File: config.mk
export PLATFORM = ihp-sg13g2
export DESIGN_NAME = control_seq
export DESIGN_NICKNAME = d
export VERILOG_FILES = /design/src/rtl/control_seq.sv
export SDC_FILE = /design/constraint.sdc
export NUM_CORES = 1
export LEC_CHECK = 0
export ABC_AREA = 0
export BUFFER_PORTS_ARGS = -buffer_cell sg13g2_buf_2
export CAP_MARGIN = 20
export CORE_MARGIN = 18
export CORE_UTILIZATION = 30
export CTS_BUF_LIST = sg13g2_buf_16
export DETAILED_ROUTE_END_ITERATION = 8
export GPL_ROUTABILITY_DRIVEN = 0
export PLACE_DENSITY = 0.59
export SYNTH_ARGS = -nofsm -noshare
export SYNTH_HDL_FRONTEND = slang
export SYNTH_SLANG_ARGS = --single-unit
File: constraint.sdc
create_clock -name clk -period 1.4 [get_ports clk]
set_input_delay 0.28 -clock clk [delete_from_list [all_inputs] [get_ports clk]]
set_output_delay 0.28 -clock clk [all_outputs]
set_load 0.03 [all_outputs]
File: src/rtl/control_seq.sv
// control_seq: clocked CPU control sequencer.
// Latches one instruction at a time through a valid/ready handshake, runs
// it for one or two cycles, holds memory strobes until mem_ack, and raises
// a sticky err when the memory never answers.
// Optional: define CTRL_STALL_CNT_EN to add the 16-bit saturating stall_cnt.
module control_seq #(
    parameter int RS_W     = 2,
    parameter int ALU_W    = 4,   // must be <= 5
    parameter int WAIT_MAX = 15   // must be >= 1
) (
    input  logic             clk,
    input  logic             rst_n,
    input  logic [7:0]       inst_in,
    input  logic             inst_valid,
    output logic             inst_ready,
    input  logic             carry,
    input  logic             mem_ack,
    output logic             M,
    output logic             MW,
    output logic             MC,
    output logic             J,
    output logic             LJ,
    output logic             CLI,
    output logic             LJR,
    output logic             RD,
    output logic             WR,
    output logic             WA,
    output logic             WC,
    output logic             S,
    output logic             Y,
    output logic [RS_W-1:0]  RS,
    output logic [ALU_W-1:0] ALU,
    output logic             cyc,
    output logic             busy,
    output logic             err
`ifdef CTRL_STALL_CNT_EN
    ,
    output logic [15:0]      stall_cnt
`endif
);

    localparam int CNT_W = $clog2(WAIT_MAX + 1);

    typedef enum logic [1:0] {IDLE, C0, C1, ERR} state_t;

    state_t           state, state_d;
    logic [7:0]       ir;
    logic [CNT_W-1:0] wait_cnt;

    logic simple, jtype, mtype, alur, alui, alu_wr;
    logic in_c0, in_c1, mem_wait, done, timeout, accept;

    // Instruction decode, handshake and control strobes.
    always_comb begin
        simple   = (ir[7:5] == 3'b000);
        jtype    = (ir[7:5] == 3'b111);
        mtype    = (ir[7:6] == 2'b10);
        alur     = (ir[7:6] == 2'b01);
        alui     = (ir[7:5] == 3'b110);
        in_c0    = (state == C0);
        in_c1    = (state == C1);
        alu_wr   = alur | (alui & in_c1);

        MC       = in_c0 & ir[7];
        M        = in_c1 & mtype;
        MW       = M & ir[5];
        mem_wait = MC | M;

        // Last cycle of the held instruction; one-shot strobes fire only here.
        done     = (in_c0 & ~ir[7]) | (in_c1 & (~mtype | mem_ack));
        timeout  = mem_wait & ~mem_ack & (wait_cnt == CNT_W'(WAIT_MAX - 1));

        // Gated by rst_n so the fetch side sees "not ready" for the whole reset.
        inst_ready = rst_n & ((state == IDLE) | done);
        accept     = inst_valid & inst_ready;

        LJ  = done & simple & ir[4] & ~ir[3];
        CLI = LJ & ir[1];
        LJR = LJ & ir[2];
        RD  = done & simple & ~ir[4] & ir[2];
        WR  = done & simple & ~ir[4] & ir[3];
        J   = done & jtype & in_c1 & ~(ir[4] & carry);
        WA  = done & ((mtype & ~ir[5]) | (alu_wr & ~(ir[4] & ~ir[3])));
        WC  = alu_wr & WA;

        S    = ir[4];
        Y    = ir[5];
        RS   = ir[RS_W-1:0];
        ALU  = ir[ALU_W-1:0];
        cyc  = in_c1;
        busy = in_c0 | in_c1;
    end

    // Next-state selection.
    always_comb begin
        // NOTE: default assigned first so every path drives state_d and no latch is inferred.
        state_d = state;
        unique case (state)
            IDLE: if (accept) state_d = C0;
            C0: begin
                if (ir[7]) begin
                    if (timeout)      state_d = ERR;
                    else if (mem_ack) state_d = C1;
                end else begin
                    state_d = accept ? C0 : IDLE;
                end
            end
            C1: begin
                if (timeout)   state_d = ERR;
                else if (done) state_d = accept ? C0 : IDLE;
            end
            ERR:     state_d = ERR;
            default: state_d = IDLE;
        endcase
    end

    // State, instruction register, wait counter and sticky error.
    always_ff @(posedge clk or negedge rst_n) begin
        if (!rst_n) begin
            state    <= IDLE;
            ir       <= 8'h00;
            wait_cnt <= '0;
            err      <= 1'b0;
        end else begin
            // NOTE: non-blocking so every register here updates from pre-edge values.
            state <= state_d;
            if (accept) ir <= inst_in;
            if (accept)
                wait_cnt <= '0;
            else if (mem_wait)
                wait_cnt <= mem_ack ? '0 : wait_cnt + CNT_W'(1);
            if (timeout) err <= 1'b1;
        end
    end

`ifdef CTRL_STALL_CNT_EN
    // Saturating count of every cycle a memory strobe waits without ack.
    always_ff @(posedge clk or negedge rst_n) begin
        if (!rst_n)
            stall_cnt <= 16'h0000;
        else if (mem_wait & ~mem_ack & (stall_cnt != 16'hFFFF))
            stall_cnt <= stall_cnt + 16'h0001;
    end
`endif

endmodule
# Word level (Yosys, flattened, before mapping)
# Cells that the tools add are included.
[op_classes]
add_sub_neg = 1
n_eq_ne = 11
mux = 11
bitwise_logic = 42
n_reduce_logical = 4
[ops]
columns = ["op", "count"]
rows = [
  ["bitwise AND 1 bit", 27],
  ["2-to-1 mux 2 bit", 6],
  ["2-to-1 mux 4 bit", 3],
  ["NOT 1 bit", 8],
  ["one-hot mux 2 bit (4 select lines)", 1],
  ["bitwise OR 1 bit", 7],
  ["== test 2 bit, second input constant", 3],
  ["== test 3 bit, second input constant", 2],
  ["adder 4 x 1 -> 4 bit, second input constant", 1],
  ["== test 2 x 1 -> 1 bit, second input constant", 2],
  ["== test 4 bit, second input constant", 1],
  ["inequality test 4 x 3 -> 1 bit, second input constant", 1],
  ["logical NOT 3 bit", 1],
  ["inequality test 3 x 1 -> 1 bit, second input constant", 1],
  ["AND reduction 3 bit", 1],
  ["logical NOT 2 bit", 1],
  ["inequality test 2 bit, second input constant", 1],
  ["nonzero test 2 bit", 1],
  ["2-to-1 mux 1 bit", 1],
]
[totals]
reg_bits = 15
inputBits = 13
out_inout_bits = 23

# Logic depth before layout (Yosys ltp)
# Gate-level depths: netlist of run 1.
[logic_depth]
ltp_word = 12
ltp_mapped = 6

# Worst setup path before layout of run 1
# OpenSTA, ideal clock, no wires.
[synth_timing]
path_type = "input port to flip-flop"
startpoint = "input mem_ack"
endpoint = "register ir[5]"
setup_ns = 0.123
arrival_time_ns = 1.266
t_required_ns = 1.277
setup_slack_ns = 0.011
cell_stages = 6
path_buffers = 2
cell_sequence = "buf_8 -> nor2b_2 -> a221oi_1 -> and2_2 -> buf_8 -> mux2_1"
[synth_between]
elab_chain_len = 6
[synth_rtl]
columns = ["item", "line", "text"]
rows = [
  ["start, declared", "17", "input logic mem_ack,"],
  ["bitwise OR 1 bit", "70", "done = (in_c0 & ~ir[7]) | (in_c1 & (~mtype | mem_ack));"],
  ["bitwise AND 1 bit", "70", ""],
  ["bitwise OR 1 bit", "70", ""],
  ["bitwise OR 1 bit", "74", "inst_ready = rst_n & ((state == IDLE) | done);"],
  ["bitwise AND 1 bit", "74", ""],
  ["via inst_ready", "15", "output logic inst_ready,"],
  ["bitwise AND 1 bit", "75", "accept = inst_valid & inst_ready;"],
  ["end signal, assigned", "127", "if (accept) ir <= inst_in;"],
  ["end, declared", "47", "logic [7:0] ir;"],
]
# The timed path passes the listed nets, and every way through them passes these cells.
# A chain may end at the register's enable or synchronous reset.

# Worst setup path in the final report of run 1
[layout_timing]
startpoint = "register ir[7]"
endpoint = "output WC"
[layout_between]
elab_chain_len = 7
[layout_rtl]
columns = ["item", "line", "text"]
rows = [
  ["== test 3 bit / == test 2 bit (equally long branches)", "59, 57", ""],
  ["bitwise AND 1 bit / NOT 1 bit (equally long branches)", "62, 70", ""],
  ["bitwise OR 1 bit, on equally long branches", "62, 70", ""],
  ["bitwise AND 1 bit, on equally long branches", "83, 70", ""],
  ["bitwise OR 1 bit, on equally long branches", "83, 70", ""],
  ["bitwise AND 1 bit", "83", "WA = done & ((mtype & ~ir[5]) | (alu_wr & ~(ir[4] & ~ir[3])));"],
  ["bitwise AND 1 bit *", "84", "WC = alu_wr & WA;"],
  ["end, declared", "28", "output logic WC,"],
]
# Every way passes the cells marked *; elsewhere a longest branch is shown, timed or not.

==> impl_metrics.ini, run 1 <==
[clock_tree]
cts_tree = built
hold_buffers = 0
cts-root-buf = buf_16
cts_buffer_depth = 2
numCtsBuffers = 5
cts_resized = 0
cts_max_level = 2
post-cts-setup-buffers = 0
clk_pin_slew_ns = 0.02
clk_latency_ns = 0.13
tritoncts_num_sinks = 15

[timing]
finalWorstSetupSlack_ns = 0.128
tightest_slew_ns = 0.272
post-route-period-util_pct = 90.9
grt_setup_unrepaired = false
final-setup-viol-count = 0
fin_hold_ws_ns = 0.282
slew_headroom_pct = 89.1
setup_tns_ns = 0
drv_fanout = 0
maxSlewViolCount = 0
hold_violations = 0
max_freq_mhz = 786
min_period_ns = 1.27
final.setup_skew_ns = 0.00171

[synth]
synth_warnings = 1
synth.most_common_cell = dfrbpq_1
synth_xor_xnor_area_share_pct = 0
netlist.area_leader.share_pct = 42.5
yosys.area_share.simple_pct = 26.8
synth_commonest_cells = dfrbpq_1, mux2_1, nor2_1
ys_types = 27
synth_comb_area_leader = simple AND/OR/NAND/NOR gates
netlist_area_sq_um = 1730
synthCells = 109
synth.net_count = 122
syn_area_per_cell_sq_um = 15.9
synth_largest_area_cell = dfrbpq_1
synth.ff_latch_count = 15
synth_ff_type = dfrbpq_1
synth_compound_area_share_pct = 9.74
synthMuxAreaShare_pct = 11.6
ys_top_cells_by_area = dfrbpq_1, mux2_1, buf_8
ys_seq_area_share_pct = 42.5

[floorplanning]
die_w_um = 112
nWellTaps = 0
start_util_pct = 32.0
die_h_um = 112
rows = 19
dieArea_sq_um = 12500
core_sq_um = 5410
io_pins = 36

[drt]
routed_wl_um = 3740
routedWlPerCell_um = 25.6
drt_first_pass_iters = 4
vias_per_cell = 5.90
drc = 0
drtIter0Drc = 43
wl_metal2_um = 2210
vias = 861
antenna_left = 0
dr_wl_metal4_um = 3
metal3WireLength_um = 1530

[flow_run]
maxCapViolations = 0

[layout]
nets = 160
area_delta_synth_final_pct = 28.1
final_cells = 146
antenna-diode-count = 0
n_fill_cell = 341
drive_gt1_share_pct = 33.6
fin_area_sq_um = 2220

[hold_path]
hp-class = reg -> reg

[global_route]
grt_max_degree = 9
grt_pass1_vias = 891
grt_pass1_wl_um = 5850
antenna_found_initial = 0
grt_usage_pct = 4.33
overflow = 0

[placement]
placed_cells = 140
hpwl_um = 2960
pre_cts_slack_ns = 0.162
dpl_cell_area_sq_um = 1970
port_buffers = 35

[critical_path]
required_ns = 1.12
crit_fanout = 8
cp-end-kind = output pin
start_kind = flop
worstPathArrival_ns = 0.99
crit_type = reg -> out

[outcome]
status = complete, no violations

[pwr]
p_per_area_nw_per_um2 = 1110
ir_worst_vdd_mv = 2.90
p_leak_nw = 215
stage by stage:
stage | util, % | power [mW]
3_5_place_dp | 36.4 | 1.76
5_1_grt | 41.0 | 2.58
6_report | 41.0 | 2.45
4_1_cts | 40.7 | 2.45
2_1_floorplan | - | 1.55
3_3_place_gp | 36.4 | 1.74
layer usage:
metal | vias to the layer above | global-route usage [%] | part of all wire, %
Metal4 | 0 | 0 | 0.080
Metal2 | 400 | 11.8 | 59
Metal1 | 455 | - | -
Metal5 | - | 0 | 0
Metal3 | 6 | 6.26 | 41
worst max-delay path, cell delays in order (launching register included):
cell and delay [ns]:
dfrbpq_1 0.25, nand2b_1 0.12, o21ai_1 0.10, nor2b_1 0.19
nor2_1 0.08, buf_2 0.12
area by class of cell:
type	count	area [sq um]	share of cell area, %
Inverter	7	39.9	1.80
Timing Repair Buffer	41	361	16.3
Multi-Input combinational cell	77	847	38.2
Clock inverter	1	5.44	0.245
Clock buffer	5	227	10.2
Sequential cell	15	737	33.2
power by group:
| group | internal (mW) | switching [mW] |
|---|---|---|
| Sequential | 0.821 | 0.131 |
| Combinational | 0.360 | 0.453 |
| Clock | 0.521 | 0.166 |
layout by cell type, fill, tap and decap left out, types with 5 or more instances in the layout:
cell / Yosys / layout
dfrbpq_1: 15 / 14
nand2b_1: 7 / 6
buf_2: 0 / 35
inv_1: 6 / 7
a21oi_1: 7 / 7
o21ai_1: 5 / 5
mux2_1: 10 / 10
nand2_1: 5 / 5
buf_16: 0 / 5
nor2_1: 8 / 7
and2_1: 6 / 6
buf_1: 7 / 6
flip-flops by register name, indices dropped and copies added, names as in the netlist:
signal    flops
ir            8
wait_cnt      4
state         2
err           1
cells by family (layout without fill, tap and decap cells):
group,Yosys count,after routing
AOI/OAI and AO/OA,17,17
muxes,11,11
and+or+nand+nor,49,49
DFF,15,15
buffers and inverters,17,54
final timing paths:
path | end | slack, ns | cells past startpoint | startpoint
max reg2reg | wait_cnt[1]$_DFFE_PN0P_ | 0.27 | 5 | ir[7]$_DFFE_PN0P_
min in group asynchronous | err$_DFFE_PN0P_ | 0.58 | 2 | rst_n
min | err$_DFFE_PN0P_ | 0.28 | 1 | err$_DFFE_PN0P_
max in group asynchronous | state[1]$_DFFE_PN0P_ | 0.53 | 3 | rst_n
max | WC | 0.13 | 5 | ir[7]$_DFFE_PN0P_
min reg2reg | err$_DFFE_PN0P_ | 0.28 | 1 | err$_DFFE_PN0P_
Note: power is estimated with default switching activity, not from simulation.
==> inputs of run 2 (changes only) <==
Settings changed: CTS_BUF_LIST sg13g2_buf_16 to unset.
==> impl_metrics.ini, run 2 (same netlist as run 1, synthesis figures left out) <==
[drt]
vias = 895
routed_wl_um = 3800
drc = 0
routedWlPerCell_um = 25.5
drt_first_pass_iters = 4
drtIter0Drc = 76
antenna_left = 0
vias_per_cell = 6.01

[critical_path]
required_ns = 1.12
crit_type = reg -> out
crit_fanout = 7
start_kind = flop
cp-end-kind = output pin
rr_worst_depth = 4
worstPathArrival_ns = 1.01

[placement]
port_buffers = 35
pre_cts_slack_ns = 0.162
hpwl_um = 2960
placed_cells = 140

[clock_tree]
cts_max_level = 2
hold_buffers = 0
tritoncts_num_sinks = 15
cts_buffer_depth = 2
numCtsBuffers = 5
cts_tree = built
clk_latency_ns = 0.18
cts-root-buf = buf_4
clk_pin_slew_ns = 0.04

[layout]
layout_common_cells = buf_2, dfrbpq_1, mux2_1, buf_1
drive_gt1_share_pct = 34.9
final_core_util_pct = 38.7
nets = 163
largest_reg_flops = 8
antenna-diode-count = 0
area_delta_synth_final_pct = 21.1
largest-register = ir
reg_top3 = ir: 8 flops, wait_cnt: 4 flops, state: 2 flops
final_cells = 149
layout_commonest_cell = buf_2

[timing]
post-route-period-util_pct = 91.9
min_period_ns = 1.29
drv_fanout = 0
final.setup_skew_ns = 0.00461
final-setup-viol-count = 0
fin_hold_ws_ns = 0.283
setup_tns_ns = 0
maxSlewViolCount = 0
finalWorstSetupSlack_ns = 0.113
slew_headroom_pct = 88.7
hold_violations = 0
tightest_slew_ns = 0.284
max_freq_mhz = 777
grt_setup_unrepaired = false

[global_route]
grt_max_degree = 9
antenna_found_initial = 0
grt_pass1_wl_um = 5930
grt_pass1_vias = 893
overflow = 0
grt_usage_pct = 4.33

[pwr]
clkPwrFrac_pct = 11.8
p_per_area_nw_per_um2 = 972
pwr-share-seq_pct = 46.7
comb_power_share_pct = 41.5
ir_worst_vdd_mv = 2.30
switchingPower_mw = 0.705
p_int_mw = 1.33
p_sw_share_pct = 34.6
p_leak_nw = 216

[floorplanning]
start_util_pct = 32.0
io_pins = 36
rows = 19
core_sq_um = 5410
die_h_um = 112
die_w_um = 112
nWellTaps = 0
dieArea_sq_um = 12500

[hold_path]
whs_path_depth = 2
hp-class = in -> reg

[flow_run]
maxCapViolations = 0

[outcome]
status = complete, no violations
==> run 2: path summary, 6_finish.rpt <==
kind                                       from                end  slack, ns
hold reg to reg                 err$_DFFE_PN0P_    err$_DFFE_PN0P_       0.29
min in group asynchronous                 rst_n    err$_DFFE_PN0P_       0.53
hold / removal                       inst_in[1]  ir[1]$_DFFE_PN0P_       0.28
max in group asynchronous                 rst_n  ir[3]$_DFFE_PN0P_       0.58
setup reg to reg              ir[7]$_DFFE_PN0P_  ir[7]$_DFFE_PN0P_       0.27
setup / recovery           state[0]$_DFFE_PN0P_                 WC       0.11
==> run 2: metal layers <==
metal / track usage (%) / routed length [um] / vias to the layer above
Metal2: 12.1 / 2230 / 423
Metal1: - / - / 459
Metal4: 0 / 26 / 0
Metal3: 6.00 / 1540 / 13
Metal5: 0 / 0 / -
==> run 2: area by class of cell <==
type	count	area (sq um)
repair buffers	44	385
clock inverters	1	5.44
clock buffers	5	72.6
flip-flops and latches	15	738
fillers	357	3320
multi-input cells	77	851
inverters	7	43.5
==> run 2: worst max-delay path, stage by stage (launching register included) <==
cell	delay (ns)
dfrbpq_2	0.21
nand2b_2	0.13
buf_1	0.09
o21ai_1	0.09
nand3_1	0.09
nor2_1	0.08
buf_2	0.13
==> run 2: timing repair <==
item                                   CTS  global route
resized for setup                        1             7
setup buffers                            1             2
endpoints found under the hold margin    0             0
setup endpoints to repair                4             8
pin swaps                                0             1
==> run 2: power by group through the flow <==
stage	Combinational [mW]	Clock, mW	Sequential [mW]
after CTS	0.821	0.249	0.946
after detailed placement	0.809	0	0.949
after floorplan	0.624	0	0.931
after global routing	0.914	0.267	0.973
after global placement	0.800	0	0.943
final	0.845	0.241	0.951
==> run 2: stage by stage <==
stage	power, mW	area (sq um)
2_1_floorplan	1.55	1730
3_3_place_gp	1.74	1970
3_5_place_dp	1.76	1970
4_1_cts	2.02	2060
5_1_grt	2.15	2100
6_report	2.04	2100
==> inputs of run 3 (changes only) <==
Settings changed: CORE_AREA set to 18 18 81 84, CORE_MARGIN 18 to unset, CORE_UTILIZATION 30 to unset, DIE_AREA set to 0 0 99 102, PLACE_DENSITY 0.59 to 0.79.
==> impl_metrics.ini, run 3 (same netlist as run 1, synthesis figures left out) <==
[outcome]
status = complete, no violations

[timing]
final-setup-viol-count = 0
slew_headroom_pct = 88.9
post-route-period-util_pct = 95.2
drv_fanout = 0
final.setup_skew_ns = 0.0144
min_period_ns = 1.33
maxSlewViolCount = 0
max_freq_mhz = 750
grt_setup_unrepaired = true
finalWorstSetupSlack_ns = 0.0667
tightest_slew_ns = 0.277
hold_violations = 0

[layout]
area_delta_synth_final_pct = 20.5
final_core_util_pct = 52.0
largest-register = ir
n_fill_cell = 236
layout_common_cells = buf_2, dfrbpq_1, mux2_1, buf_1
drive_gt1_share_pct = 36.7
nets = 164
layout_commonest_cell = buf_2
largest_reg_flops = 8
antenna-diode-count = 0
reg_top3 = ir: 8 flops, wait_cnt: 4 flops, state: 2 flops

[global_route]
grt_pass1_vias = 900
grt_pass1_wl_um = 5830
grt_usage_pct = 5.29
overflow = 0
antenna_found_initial = 0
grt_max_degree = 9

[hold_path]
holdPathEnd = ir[0]$_DFFE_PN0P_
worstHoldStart = inst_in[0]
whs_path_depth = 2
hp-class = in -> reg

[critical_path]
r2r_slack_ns = 0.15
start_kind = flop
reg2reg_to = ir[1]$_DFFE_PN0P_
crit_type = reg -> out
crit_fanout = 4
required_ns = 1.12
cp-end-kind = output pin
r2r-start = ir[7]$_DFFE_PN0P_
rr_worst_depth = 6
worstPathArrival_ns = 1.05

[floorplanning]
start_util_pct = 43.2
rows = 17
die_h_um = 102
dieArea_sq_um = 10100
nWellTaps = 0
core_sq_um = 4010
die_w_um = 99
io_pins = 36

[clock_tree]
clk_pin_slew_ns = 0.06
hold_buffers = 0
cts_buffer_depth = 2
cts_max_level = 2
numCtsBuffers = 5
clk_latency_ns = 0.19
cts_tree = built
cts-root-buf = buf_2
tritoncts_num_sinks = 15

[drt]
vias_per_cell = 6.06
metal3WireLength_um = 1780
wl_metal2_um = 1810
drt_first_pass_iters = 4
routed_wl_um = 3720
drtIter0Drc = 52
drc = 0
antenna_left = 0
vias = 909
routedWlPerCell_um = 24.8
dr_wl_metal4_um = 136

[pwr]
switchingPower_mw = 0.707
p_leak_nw = 132
p_sw_share_pct = 35.7
comb_power_share_pct = 43.6
pwr-share-seq_pct = 47.5
ir_worst_vdd_mv = 4.49
p_per_area_nw_per_um2 = 951
p_int_mw = 1.28
clkPwrFrac_pct = 8.9

[placement]
pre_cts_slack_ns = 0.184
hpwl_um = 2870
port_buffers = 35

[flow_run]
maxCapViolations = 0
run 3: cell count changes in the layout (fill, tap and decap cells not counted), sizes merged:
cell	before	now
buf	49	50
run 3: what timing repair did:
item,in CTS,in global routing
setup buffers,0,2
resized for setup,2,8
pin swaps,0,2
setup endpoints to repair,5,8
run 3: critical path, stage by stage (launching register included):
cell and delay (ns):
dfrbpq_2 0.20, buf_2 0.09, buf_1 0.08, nor2b_2 0.10
a221oi_1 0.22, buf_2 0.18
run 3: worst max path at each step:
stage,depth (start not counted),startpoint,endpoint,slack (ns)
after floorplan,6,mem_ack,ir[5]$_DFFE_PN0P_,0.01
after global placement,6,state[1]$_DFFE_PN0P_,CLI,0.23
after detailed placement,5,ir[7]$_DFFE_PN0P_,ir[7]$_DFFE_PN0P_,0.18
after CTS,6,state[0]$_DFFE_PN0P_,LJR,0.002
after global routing,6,ir[7]$_DFFE_PN0P_,J,-0.009
final,5,ir[7]$_DFFE_PN0P_,inst_ready,0.07
run 3: metrics by stage:
step	std cells	total power [mW]	hold slack (ns)	TNS, ns	cell area [sq um]
after floorplan	109	1.55	0.286	0	1730
after global placement	142	1.73	0.274	0	1980
after detailed placement	142	1.76	0.277	0	1980
after CTS	148	1.94	0.278	0	2040
after global routing	150	2.10	0.266	-0.0222	2090
final	150	1.98	0.279	0	2090
run 3: area by class of cell:
type	instances	area, sq um	share of cell area [%]
clock inverters	1	5.44	0.261
clock buffers	5	45.4	2.17
repair buffers	45	394	18.9
multi-input cells	77	858	41.1
flip-flops and latches	15	740	35.5
inverters	7	43.5	2.09
run 3: power by group through the flow:
stage,sequential [mW],clock [mW],combinational (mW)
floorplan,0.931,0,0.624
global placement,0.930,0,0.804
detailed placement,0.946,0,0.814
CTS,0.940,0.179,0.823
global route,0.962,0.197,0.938
finish,0.942,0.176,0.865
run 3: layer usage:
metal / global-route usage (%) / part of all wire, %
Metal2: 12.5 / 49
Metal4: 0.141 / 3.7
Metal5: 0 / 0
Metal3: 8.88 / 48
